## src/rtl/relu_pkg.sv

```systemverilog
// Shared float32 view and sign classification for the ReLU backward datapath.
package relu_pkg;

    typedef struct packed {
        logic        sign;
        logic [7:0]  exp;
        logic [22:0] man;
    } float32_t;

    localparam logic [7:0]  FP_EXP_MAX  = 8'hFF;
    localparam logic [31:0] FP_POS_ZERO = 32'h0;

    // Only strictly positive, non-NaN activations let the gradient through.
    function automatic logic is_positive(float32_t f);
        return !f.sign && ({f.exp, f.man} != 31'd0) &&
               !((f.exp == FP_EXP_MAX) && (f.man != 23'd0));
    endfunction

endpackage

```

## src/rtl/relu_bwd_lane.sv

```systemverilog
// Combinational per-lane ReLU / leaky-ReLU gradient gate.
module relu_bwd_lane
    import relu_pkg::*;
#(
    parameter int unsigned LEAKY       = 0,
    parameter int unsigned SLOPE_SHIFT = 3
) (
    input  logic [31:0] i_fwd,
    input  logic [31:0] i_grad,
    output logic [31:0] o_grad,
    output logic        o_neg
);

    localparam logic [7:0] SHIFT_E = 8'(SLOPE_SHIFT);

    float32_t w_fwd;
    float32_t w_grad;
    float32_t w_scaled;

    always_comb begin
        w_fwd    = float32_t'(i_fwd);
        w_grad   = float32_t'(i_grad);
        o_neg    = !is_positive(w_fwd);
        w_scaled = w_grad;
        // Scaling by 2^-SLOPE_SHIFT is an exponent decrement; underflow flushes to signed zero.
        if (w_grad.exp == FP_EXP_MAX) begin
            w_scaled = w_grad;
        end else if (w_grad.exp <= SHIFT_E) begin
            w_scaled = {w_grad.sign, 31'd0};
        end else begin
            w_scaled.exp = w_grad.exp - SHIFT_E;
        end

        if (!o_neg) begin
            o_grad = i_grad;
        end else if (LEAKY != 0) begin
            o_grad = w_scaled;
        end else begin
            o_grad = FP_POS_ZERO;
        end
    end

endmodule

```

## src/rtl/relu_backward_lanes.sv

```systemverilog
// Two-stage valid/ready ReLU backward unit with a saturating gated-lane counter.
module relu_backward_lanes
    import relu_pkg::*;
#(
    parameter int unsigned LANES       = 4,
    parameter int unsigned LEAKY       = 0,
    parameter int unsigned SLOPE_SHIFT = 3,
    parameter int unsigned CNT_W       = 32
) (
    input  logic                  clk,
    input  logic                  reset,
    input  logic                  in_valid,
    output logic                  in_ready,
    input  logic [32*LANES-1:0]   fwd_data,
    input  logic [32*LANES-1:0]   grad_in,
    output logic                  out_valid,
    input  logic                  out_ready,
    output logic [32*LANES-1:0]   grad_out,
    input  logic                  clr_count,
    output logic [CNT_W-1:0]      gated_count
);

    localparam int unsigned W     = 32 * LANES;
    localparam int unsigned PC_W  = $clog2(LANES + 1);
    localparam int unsigned SUM_W = ((CNT_W > PC_W) ? CNT_W : PC_W) + 1;
    localparam logic [CNT_W-1:0] CNT_MAX = '1;

    logic             r_s1_valid;
    logic [W-1:0]     r_s1_fwd;
    logic [W-1:0]     r_s1_grad;
    logic             r_s2_valid;
    logic [W-1:0]     r_s2_grad;
    logic [PC_W-1:0]  r_s2_pop;
    logic [CNT_W-1:0] r_count;

    logic [W-1:0]     w_lane_grad;
    logic [LANES-1:0] w_neg;
    logic [PC_W-1:0]  w_pop;
    logic             w_s1_ready;
    logic             w_s2_ready;
    logic             w_out_hs;
    logic [SUM_W-1:0] w_sum;
    logic [CNT_W-1:0] w_count_d;

    for (genvar i = 0; i < LANES; i++) begin : g_lane
        relu_bwd_lane #(
            .LEAKY       (LEAKY),
            .SLOPE_SHIFT (SLOPE_SHIFT)
        ) u_lane (
            .i_fwd  (r_s1_fwd[32*i +: 32]),
            .i_grad (r_s1_grad[32*i +: 32]),
            .o_grad (w_lane_grad[32*i +: 32]),
            .o_neg  (w_neg[i])
        );
    end

    always_comb begin
        w_pop = '0;
        for (int i = 0; i < LANES; i++) begin
            w_pop = w_pop + PC_W'(w_neg[i]);
        end
    end

    // Each stage advances when the one ahead of it is empty or draining.
    assign w_s2_ready = !r_s2_valid || out_ready;
    assign w_s1_ready = !r_s1_valid || w_s2_ready;
    assign w_out_hs   = r_s2_valid && out_ready;

    always_comb begin
        w_sum     = SUM_W'(r_count) + SUM_W'(r_s2_pop);
        w_count_d = r_count;
        if (clr_count) begin
            w_count_d = '0;
        end else if (w_out_hs) begin
            w_count_d = (w_sum > SUM_W'(CNT_MAX)) ? CNT_MAX : w_sum[CNT_W-1:0];
        end
    end

    always_ff @(posedge clk or negedge reset) begin
        if (!reset) begin
            r_s1_valid <= 1'b0;
            r_s1_fwd   <= '0;
            r_s1_grad  <= '0;
            r_s2_valid <= 1'b0;
            r_s2_grad  <= '0;
            r_s2_pop   <= '0;
            r_count    <= '0;
        end else begin
            if (w_s1_ready) begin
                r_s1_valid <= in_valid;
                if (in_valid) begin
                    r_s1_fwd  <= fwd_data;
                    r_s1_grad <= grad_in;
                end
            end
            if (w_s2_ready) begin
                r_s2_valid <= r_s1_valid;
                if (r_s1_valid) begin
                    r_s2_grad <= w_lane_grad;
                    r_s2_pop  <= w_pop;
                end
            end
            r_count <= w_count_d;
        end
    end

    assign in_ready    = w_s1_ready;
    assign out_valid   = r_s2_valid;
    assign grad_out    = r_s2_grad;
    assign gated_count = r_count;

endmodule

```

## config.mk

```make
export PLATFORM = asap7
export DESIGN_NAME = relu_backward_lanes
export DESIGN_NICKNAME = d
export VERILOG_FILES = /design/src/rtl/relu_pkg.sv /design/src/rtl/relu_bwd_lane.sv /design/src/rtl/relu_backward_lanes.sv
export SDC_FILE = /design/constraint.sdc
export NUM_CORES = 1
export LEC_CHECK = 0
export BUFFER_PORTS_ARGS = -buffer_cell BUFx2_ASAP7_75t_R
export CAP_MARGIN = 25
export CORE_ASPECT_RATIO = 1.5
export CORE_UTILIZATION = 50
export CORNER = BC
export DETAILED_ROUTE_END_ITERATION = 8
export GPL_TIMING_DRIVEN = 0
export PLACE_DENSITY = 0.88
export SLEW_MARGIN = 20
export SYNTH_ARGS = -nofsm -noshare
export SYNTH_HDL_FRONTEND = slang
export SYNTH_SLANG_ARGS = --single-unit
export TNS_END_PERCENT = 100
```

## constraint.sdc

```tcl
# times in ps, capacitances in fF
create_clock -name clk -period 240 [get_ports clk]
set_clock_uncertainty 5 [all_clocks]
set_input_delay 48 -clock clk [delete_from_list [all_inputs] [get_ports clk]]
set_output_delay 48 -clock clk [all_outputs]
set_load 0.5 [all_outputs]
```

==> out/qor.txt, run 1 <==
Pwr per Cell Area = 17100 nW/um^2
Final net count = 3326
Flops & latches, synth = 421
First-pass detailed-route iteration total = 4
R2R Setup Slk = -57 ps
Total grt overflow = 0
Deepest clock path buffer count = 3
CTS tree = built
Layout Cells excl Fill = 3283
Ports = 423
Layout cell share with drive strength beyond 1 = 40.1%
Htree depth = 1
Post-layout min period = 297 ps
Status = complete, but fails checks
Worst Tran Pin Value = 266 ps
Failing checks = negative setup slack
F_max = 3370 MHz
Reg-to-Reg Start = r_s1_fwd[124]
Worst R2R Path Depth = 9
Final wirelength = 8090 um
Largest net degree at the start of global routing = 110
Core footprint = 520 sq um
Final Hold Fails = 0
WL M3 = 4320 um
Hold Crit Start = grad_in[103]
Remaining DRCs = 0
Worst Setup Start Kind = flip-flop
DR WL/cell = 2.46 um
DRT M2 WL = 2110 um
Async SR Flop Fraction = 100%
Vias = 23100
Mapped Cells = 1569
Hpwl dp = 4970 um
CP endpoint kind = flip-flop
RePlAce Congestion = 0.607
Mapped Area = 264 sq um
CP Class = flip-flop to flip-flop
First-pass GRT wire length = 12100 um
CP max stage cell = DFFASRHQNx1
Sinks on Clock Net = 421
Area contributors post-synth = DFFASRHQNx1 61%, AO21x1 9.0%, NOR2x1 8.6%, OAI22x1 7.3%, INVx1 2.9%
FP Rows = 103
Diodes inserted = 0
DP Area = 320 sq um
Yosys cell types = 39
Final period util = 124%
Hold Path Cell Cnt = 4
RSZ-0062 raised after global routing = yes
Top cells by count, synth = 421 x DFFASRHQNx1, 270 x AO21x1, 260 x NOR2x1, 177 x INVx1, 132 x OAI22x1
CP arrival = 354 ps
Port Buffer Count = 421
Design Area, Final = 379 sq um
1st-iter DRT viols = 687
Tot Pwr = 6.48 mW
Normalized max-slew margin = 16.8%
Critical Path Max Stage Delay = 50 ps
Syn_area_per_cell = 0.168 sq um
Worst Hold Class = input pin to flip-flop
GR Util All Layers = 15.1%
Clock Latency Late Sink = 74 ps
# fillers = 1717
Pre-CTS setup slack = -49.6 ps
Number of global-route vias before repair = 21800
Via density per instance = 7.05
Final setup fails = 97
Placed cell count = 2620
Reg2reg end = r_s2_pop[1]
WP data required = 297 ps
Worst Hold End = r_s1_grad[103]
Layout Area Growth over Synthesis = 43.8%
Cell taking the most area after synthesis = DFFASRHQNx1
Ys flop type = DFFASRHQNx1
M4 WL = 1190 um
Die footprint = 625 sq um
Synth warn = 1
Most common cell on crit path = OR4x1
Root Driver = BUFx8
Critical path, cell by cell = OR4x1 > OR5x1 > INVx1 > AOI211x1 > FAx1 > BUFx3 > OR4x1 > OA21x2 > OA211x2
Post-synthesis sequential area ratio = 60.6%
Crit Path Max Fanout = 3
Routed Antenna Nets = 0
Yosys top cell area share = 60.6%
Static Leak = 169 nW
Clock transition at path regs = 17 ps
CTS buffer count = 21
Max-cap violations = 0
Top-count cell post-synth = DFFASRHQNx1
Die height = 30.1 um
Peak supply drop = 10.5 mV
Starting Density = 50.7%
Final slew viol count = 0
Final worst slack = -57.0 ps
Die X = 20.7 um
## power by group
| group | switching, mW | total (mW) | internal (mW) | leakage [nW] |
|---|---|---|---|---|
| combinational | 0.837 | 1.74 | 0.898 | 114 |
| clock | 0.948 | 1.82 | 0.869 | 7.87 |
| sequential | 0.363 | 2.93 | 2.57 | 47.3 |
## through the flow
step | hold slack, ps | TNS [ps] | util [%]
2_1_floorplan | 26.1 | -375 | -
3_3_place_gp | 33.7 | -138470 | 61.4
3_5_place_dp | 33.8 | -8201 | 61.6
4_1_cts | 0.0254 | -1405 | 72.3
5_1_grt | 1.11 | -2290 | 72.9
6_report | 4.41 | -1869 | 72.9
## logic make-up (layout without fill, tap and decap cells)
group / Yosys count / in the layout / synth area share, %
XOR/XNOR: 3 / 3 / 0.183
AO/OA/AOI/OAI: 451 / 451 / 18.7
AND/OR/NAND/NOR: 415 / 415 / 14.6
adder cells (fa/ha/maj): 3 / 3 / 0.205
other: 1 / 421 / 0.0166
buffers and inverters: 275 / 1363 / 5.78
flip-flops: 421 / 421 / 60.6
## cell usage in the layout (no fill, tap or decap), types with 10 or more instances in the layout
cell,netlist,final
OR3x1,24,22
AND3x1,11,11
OAI22x1,132,132
NOR2x1,260,259
INVx1,177,177
TIEHIx1,1,421
OR4x1,22,22
DFFASRHQNx1,421,421
BUFx16f,0,22
NAND2x1,16,13
AND5x1,12,12
BUFx4f,0,17
BUFx6f,2,21
OR5x1,16,16
OAI21x1,10,10
BUFx2,94,1002
AND4x1,25,25
AO21x1,270,270
BUFx3,1,103
## worst max-delay path by stage
stage,from,end,slack (ps),depth (start not counted)
after floorplan,gated_count[17],gated_count[11],-23,8
after global placement,reset,grad_out[78],-363,1
after detailed placement,r_s1_fwd[101],r_s2_pop[1],-50,8
after CTS,r_s1_fwd[59],r_s2_pop[1],-51,9
after global routing,r_s1_fwd[124],r_s2_pop[1],-60,9
final,r_s1_fwd[124],r_s2_pop[1],-57,9
## cell type report
cell class                      count  area [sq um]  area share (%)
Buffer                             96          9.03            2.38
Inverter                          177          7.74            2.04
Tie cell                          421          18.4            4.86
Clock inverter                     11          1.69           0.446
Sequential cell                   421           160            42.1
Timing Repair Buffer             1053          80.0            21.1
Clock buffer                       26          7.13            1.88
Multi-Input combinational cell    872          89.2            23.6
Tap cell                          206          6.01            1.59
## flip-flops by register name, summed over array words and instances (netlist names)
register and flops:
r_s1_fwd 128, grad_out 128, out_valid 1, r_s1_valid 1, gated_count 32, r_s2_pop 3
r_s1_grad 128
## worst max-delay path: cells and delay by family (launching register included)
family / cells / cell delay, ps
AO/OA/AOI/OAI: 3 / 73
adder cells (fa/ha/maj): 1 / 48
buffers and inverters: 2 / 28
flip-flops: 1 / 50
AND/OR/NAND/NOR: 3 / 83
## repair_timing
action | in CTS | in global routing
pin swaps | 40 | 25
resized for setup | 61 | 44
hold endpoints to repair | 310 | 0
setup endpoints to repair | 384 | 314
setup buffers | 72 | 22
hold buffers | 526 | 0
gates cloned | 5 | 3
## layer usage
metal / global-route usage (%) / vias up
M2: 30.4 / 12100
M5: 5.10 / 4
M7: 0 / -
M6: 0 / 0
M4: 3.99 / 393
M1: - / 7859
M3: 34.1 / 2738
Power figures use the tool's default switching activity.
==> run 2, diff against run 1 <==
--- a/config.mk
+++ b/config.mk
@@ -11,8 +11,8 @@
 export CORE_UTILIZATION = 50
 export CORNER = BC
 export DETAILED_ROUTE_END_ITERATION = 8
-export GPL_TIMING_DRIVEN = 0
 export PLACE_DENSITY = 0.88
+export REMOVE_ABC_BUFFERS = 1
 export SLEW_MARGIN = 20
 export SYNTH_ARGS = -nofsm -noshare
 export SYNTH_HDL_FRONTEND = slang
==> run 2 against run 1 <==
First-iteration DRC count up 1.7%. Combinational power grew 3%. Routed wire length fell by 4.8%. Cell count is 0.40% higher. Final area rose by 0.47%. The flow still finishes with violations (negative setup slack). Critical path type unchanged. Sequential power hardly changed. Largest cell class unchanged. Sequential cell count did not move. Sequential share of layout area fell by 0.20 points. Clock power fell by 3%. Global-route usage is 0.57 points lower. Worst hold slack improved by 0.97 ps.
==> out/qor.txt, run 2 (synthesis results as in run 1) <==
Tot Pwr = 6.48 mW
Most frequent cells in the layout = 942 x BUFx2, 421 x DFFASRHQNx1, 421 x TIEHIx1
Worst Setup Start Kind = flip-flop
Gate power share = 27.7%
Hold slack = 5.38 ps
Remaining DRCs = 0
Layout Area Growth over Synthesis = 44.4%
Peak supply drop = 11.1 mV
Total grt overflow = 0
CTS buffer count = 20
Final net count = 3342
Root Driver = BUFx8
Clock transition at path regs = 24 ps
Vias = 22700
Layout cell share with drive strength beyond 1 = 40.4%
Number of global-route vias before repair = 21800
Final Hold Fails = 0
Via density per instance = 6.87
First-pass detailed-route iteration total = 4
Clock power share = 27.2%
Final period util = 117%
Sw Pwr = 2.09 mW
Final slew viol count = 0
Deepest clock path buffer count = 3
Commonest non-fill, non-tap cell in the layout = BUFx2
Final wirelength = 7700 um
Normalized max-slew margin = 49.1%
Worst Tran Pin Value = 163 ps
WL M3 = 4210 um
CP Class = flip-flop to flip-flop
F_max = 3560 MHz
Seq pwr share = 45.1%
Clock Latency Late Sink = 72 ps
Htree depth = 1
1st-iter DRT viols = 699
Die X = 20.7 um
RSZ-0062 raised after global routing = yes
M4 WL = 999 um
Static Leak = 172 nW
Failing checks = negative setup slack
Largest net degree at the start of global routing = 69
DR WL/cell = 2.34 um
Core footprint = 520 sq um
Worst Hold Class = input pin to flip-flop
Max-cap violations = 0
Crit Path Max Fanout = 2
CP arrival = 331 ps
DRT M2 WL = 2150 um
Starting Density = 50.7%
Ports = 423
Cell Int Power = 4.40 mW
RePlAce Congestion = 0.587
FP Rows = 103
CP endpoint kind = flip-flop
WP data required = 290 ps
GR Util All Layers = 14.5%
Final worst slack = -40.8 ps
Diodes inserted = 0
Sinks on Clock Net = 421
CTS tree = built
Die footprint = 625 sq um
Switching Share = 32.2%
Post-layout min period = 281 ps
First-pass GRT wire length = 11700 um
Status = complete, but fails checks
Die height = 30.1 um
Pwr per Cell Area = 17000 nW/um^2
Hpwl dp = 4690 um
Final setup fails = 113
Port Buffer Count = 422
Routed Antenna Nets = 0
## run 2: layout make-up
class / count / area, sq um
clock buffer: 31 / 7.60
clock inverter: 2 / 0.204
fill: 1824 / 139
inverter: 177 / 7.74
multi-input combinational: 872 / 89.8
sequential: 421 / 160
tap: 206 / 6.01
tie: 421 / 18.4
timing repair buffer: 1166 / 91.2
## run 2: per-stage QoR
step                      utilization [%]  setup WS (ps)  instance area, sq um  setup TNS (ps)  cells
after floorplan                         -           -675                   274         -221276   1891
after detailed placement             63.7          -38.0                   331            -256   2717
final                                73.2          -40.8                   381           -2296   3296
after global placement               63.7          -30.3                   331            -137   2717
after CTS                            72.8          -35.2                   378           -1082   3281
after global routing                 73.2          -46.8                   381           -2811   3296
## run 2: timing repair
item,CTS,global route
hold endpoints to repair,285,0
pin swaps,35,36
hold buffers,515,0
cloned,6,4
setup endpoints to repair,94,137
setup buffers,10,11
gates resized for setup,21,13
## run 2: power groups by stage
stage / Combinational, mW / Clock [mW] / Sequential (mW)
6_report: 1.80 / 1.76 / 2.92
4_1_cts: 1.72 / 1.76 / 2.90
3_5_place_dp: 1.51 / 0 / 2.95
5_1_grt: 1.86 / 1.83 / 2.94
2_1_floorplan: 1.14 / 0 / 2.92
3_3_place_gp: 1.49 / 0 / 2.93
## run 2: per-layer routing
layer	vias up	GRT usage, %	share of wire [%]
M7	-	0	0.013
M6	2	0	0
M5	2	3.86	4.4
M4	310	3.78	13
M3	2266	33.3	55
M2	12200	29.7	28
M1	7889	-	-
## run 2: path summary, 6_finish.rpt
check / from / to / slack (ps) / depth (start not counted)
worst max-delay path: r_s1_fwd[39] / r_s2_pop[1] / -41 / 9
worst min-delay path: in_valid / r_s1_valid / 5 / 4
worst max register to register: r_s1_fwd[39] / r_s2_pop[1] / -41 / 9
worst min register to register: r_s1_grad[104] / grad_out[104] / 31 / 1
max in group asynchronous: reset / r_s1_fwd[0] / 165 / 3
min in group asynchronous: reset / grad_out[67] / 12 / 3
## run 2: worst max-delay path, stage by stage, from the launching register on
cell and delay (ps):
DFFASRHQNx1 48, AND4x1 25, AND5x1 31, AND4x1 27
AOI211x1 15, FAx1 48, BUFx3 22, AND3x1 11
INVx1 9, OA211x2 20
==> run 3, diff against run 2 <==
--- a/config.mk
+++ b/config.mk
@@ -12,6 +12,7 @@
 export CORNER = BC
 export DETAILED_ROUTE_END_ITERATION = 8
 export PLACE_DENSITY = 0.88
+export RECOVER_POWER = 25
 export REMOVE_ABC_BUFFERS = 1
 export SLEW_MARGIN = 20
 export SYNTH_ARGS = -nofsm -noshare
==> run 3 against run 2 <==
The run still ends with negative setup slack unresolved. Sequential share of layout area up 0.053 points. Die area unchanged. Cell count is the same. Non-clock buffer count unchanged. Utilization fell by 0.093 points. Critical path depth is the same. First-iteration DRC count is 2.4% higher. Fmax down 0.27%. Via count grew 0.14%. Worst setup slack lost 0.76 ps. Critical endpoint unchanged. Largest cell class unchanged.
==> out/qor.txt, run 3 (synthesis results as in run 1) <==
Status = complete, but fails checks
Failing checks = negative setup slack
Vias = 22700
Critical Path Max Stage Delay = 48 ps
Max-cap violations = 0
CP arrival = 331 ps
Worst R2R Path Depth = 9
First-pass detailed-route iteration total = 6
Commonest non-fill, non-tap cell in the layout = BUFx2
Core footprint = 520 sq um
Post-layout min period = 282 ps
Routed Antenna Nets = 0
Pwr per Cell Area = 17100 nW/um^2
Final worst slack = -41.6 ps
Clock transition at path regs = 24 ps
RePlAce Congestion = 0.587
Most frequent cells in the layout = 953 x BUFx2, 421 x DFFASRHQNx1, 421 x TIEHIx1
Deepest clock path buffer count = 3
Final Hold Fails = 0
Pre-CTS setup slack = -38.0 ps
CP endpoint kind = flip-flop
Gate power share = 27.7%
Sw Pwr = 2.09 mW
Sinks on Clock Net = 421
WP data required = 289 ps
GR Util All Layers = 14.5%
Crit Path Max Fanout = 2
Die height = 30.1 um
Via density per instance = 6.88
Worst Setup Start Kind = flip-flop
Clock Latency Late Sink = 72 ps
Seq pwr share = 45.1%
Number of global-route vias before repair = 21800
DP Area = 331 sq um
Multi-input gate area = 89.8 sq um
CP max stage cell = DFFASRHQNx1
Total grt overflow = 0
Die X = 20.7 um
Layout cell share with drive strength beyond 1 = 40.4%
Root Driver = BUFx8
DR WL/cell = 2.33 um
Worst Tran Pin Value = 211 ps
Clock power share = 27.2%
CP Class = flip-flop to flip-flop
Port Buffer Count = 422
Remaining DRCs = 0
Final net count = 3342
1st-iter DRT viols = 716
Peak supply drop = 11.1 mV
Diodes inserted = 0
Reg-to-Reg Start = r_s1_fwd[39]
CTS buffer count = 20
Switching Share = 32.2%
First-pass GRT wire length = 11700 um
Htree depth = 1
Crit path launch = r_s1_fwd[39]
Ports = 423
Reg2reg end = r_s2_pop[1]
Largest net degree at the start of global routing = 69
Static Leak = 171 nW
Design Area, Final = 380 sq um
Cell Int Power = 4.39 mW
CTS tree = built
Critical path, cell by cell = AND4x1 > AND5x1 > AND4x1 > AOI211x1 > FAx1 > BUFx3 > AND3x1 > INVx1 > OA211x2
Tot Pwr = 6.48 mW
Final wirelength = 7700 um
Final period util = 117%
R2R Setup Slk = -42 ps
RSZ-0062 raised after global routing = yes
Sequential Area = 160 sq um
Final slew viol count = 0
# fillers = 1831
Final setup fails = 113
Layout Area Growth over Synthesis = 44.2%
Most common cell on crit path = AND4x1
Normalized max-slew margin = 34.2%
Hpwl dp = 4690 um
Starting Density = 50.7%
FP Rows = 103
F_max = 3550 MHz
Worst Hold Class = input pin to flip-flop
Die footprint = 625 sq um
Final core occ = 73.2%
Critical Path End = r_s2_pop[1]
## run 3: cell count changes in the layout (fill, tap and decap cells not counted)
cell and change:
BUFx8 -1, BUFx6f -4, BUFx2 +11, BUFx3 -6
## run 3: worst min-delay path by stage
stage                 start  slack [ps]  depth (start not counted)             end
2_1_floorplan         reset          26                          0  gated_count[0]
3_3_place_gp   grad_out[45]          33                          1    grad_out[45]
3_5_place_dp   grad_out[16]          34                          1    grad_out[16]
4_1_cts            in_valid         0.8                          4      r_s1_valid
5_1_grt        fwd_data[95]           3                          4    r_s1_fwd[95]
6_report       fwd_data[87]           6                          4    r_s1_fwd[87]
## run 3: power by group through the flow
stage	clock network (mW)	registers, mW	logic, mW
global route	1.83	2.94	1.86
finish	1.76	2.92	1.79
floorplan	0	2.92	1.14
CTS	1.76	2.90	1.72
detailed placement	0	2.95	1.51
global placement	0	2.93	1.49
## run 3: area by class of cell
| cell class | count | share of cell area, % |
|---|---|---|
| repair buffers | 1166 | 23.9 |
| well taps | 206 | 1.58 |
| flip-flops and latches | 421 | 42.0 |
| clock inverters | 2 | 0.0537 |
| multi-input cells | 872 | 23.6 |
| clock buffers | 31 | 2.00 |
| inverters | 177 | 2.04 |
| tie cells | 421 | 4.84 |
## run 3: timing repair
action,in CTS,in global routing
hold buffers,515,0
hold endpoints to repair,285,0
setup endpoints to repair,94,137
pin swaps,35,36
resized for setup,21,13
gates cloned,6,4
setup buffers,10,11
## run 3: metrics by stage
stage / setup TNS [ps] / instances / hold WS, ps
3_3_place_gp: -137 / 2717 / 33.4
6_report: -2287 / 3296 / 5.75
3_5_place_dp: -256 / 2717 / 33.6
4_1_cts: -1082 / 3281 / 0.781
5_1_grt: -2811 / 3296 / 2.67
2_1_floorplan: -221276 / 1891 / 26.1
## run 3: worst max-delay path, delay by kind of cell (launching register included)
kind | cells | cell delay (ps)
adder cells (fa/ha/maj) | 1 | 48
AND/OR/NAND/NOR | 4 | 95
buffers and inverters | 2 | 31
AO/OA/AOI/OAI | 2 | 36
flip-flops | 1 | 48
## run 3: metal layers
layer | wire (um) | GRT usage [%] | part of all wire, %
M2 | 2150 | 29.7 | 28
M3 | 4210 | 33.3 | 55
M4 | 1000 | 3.78 | 13
M5 | 333 | 3.86 | 4.3
M6 | 0 | 0 | 0
M7 | 1 | 0 | 0.013
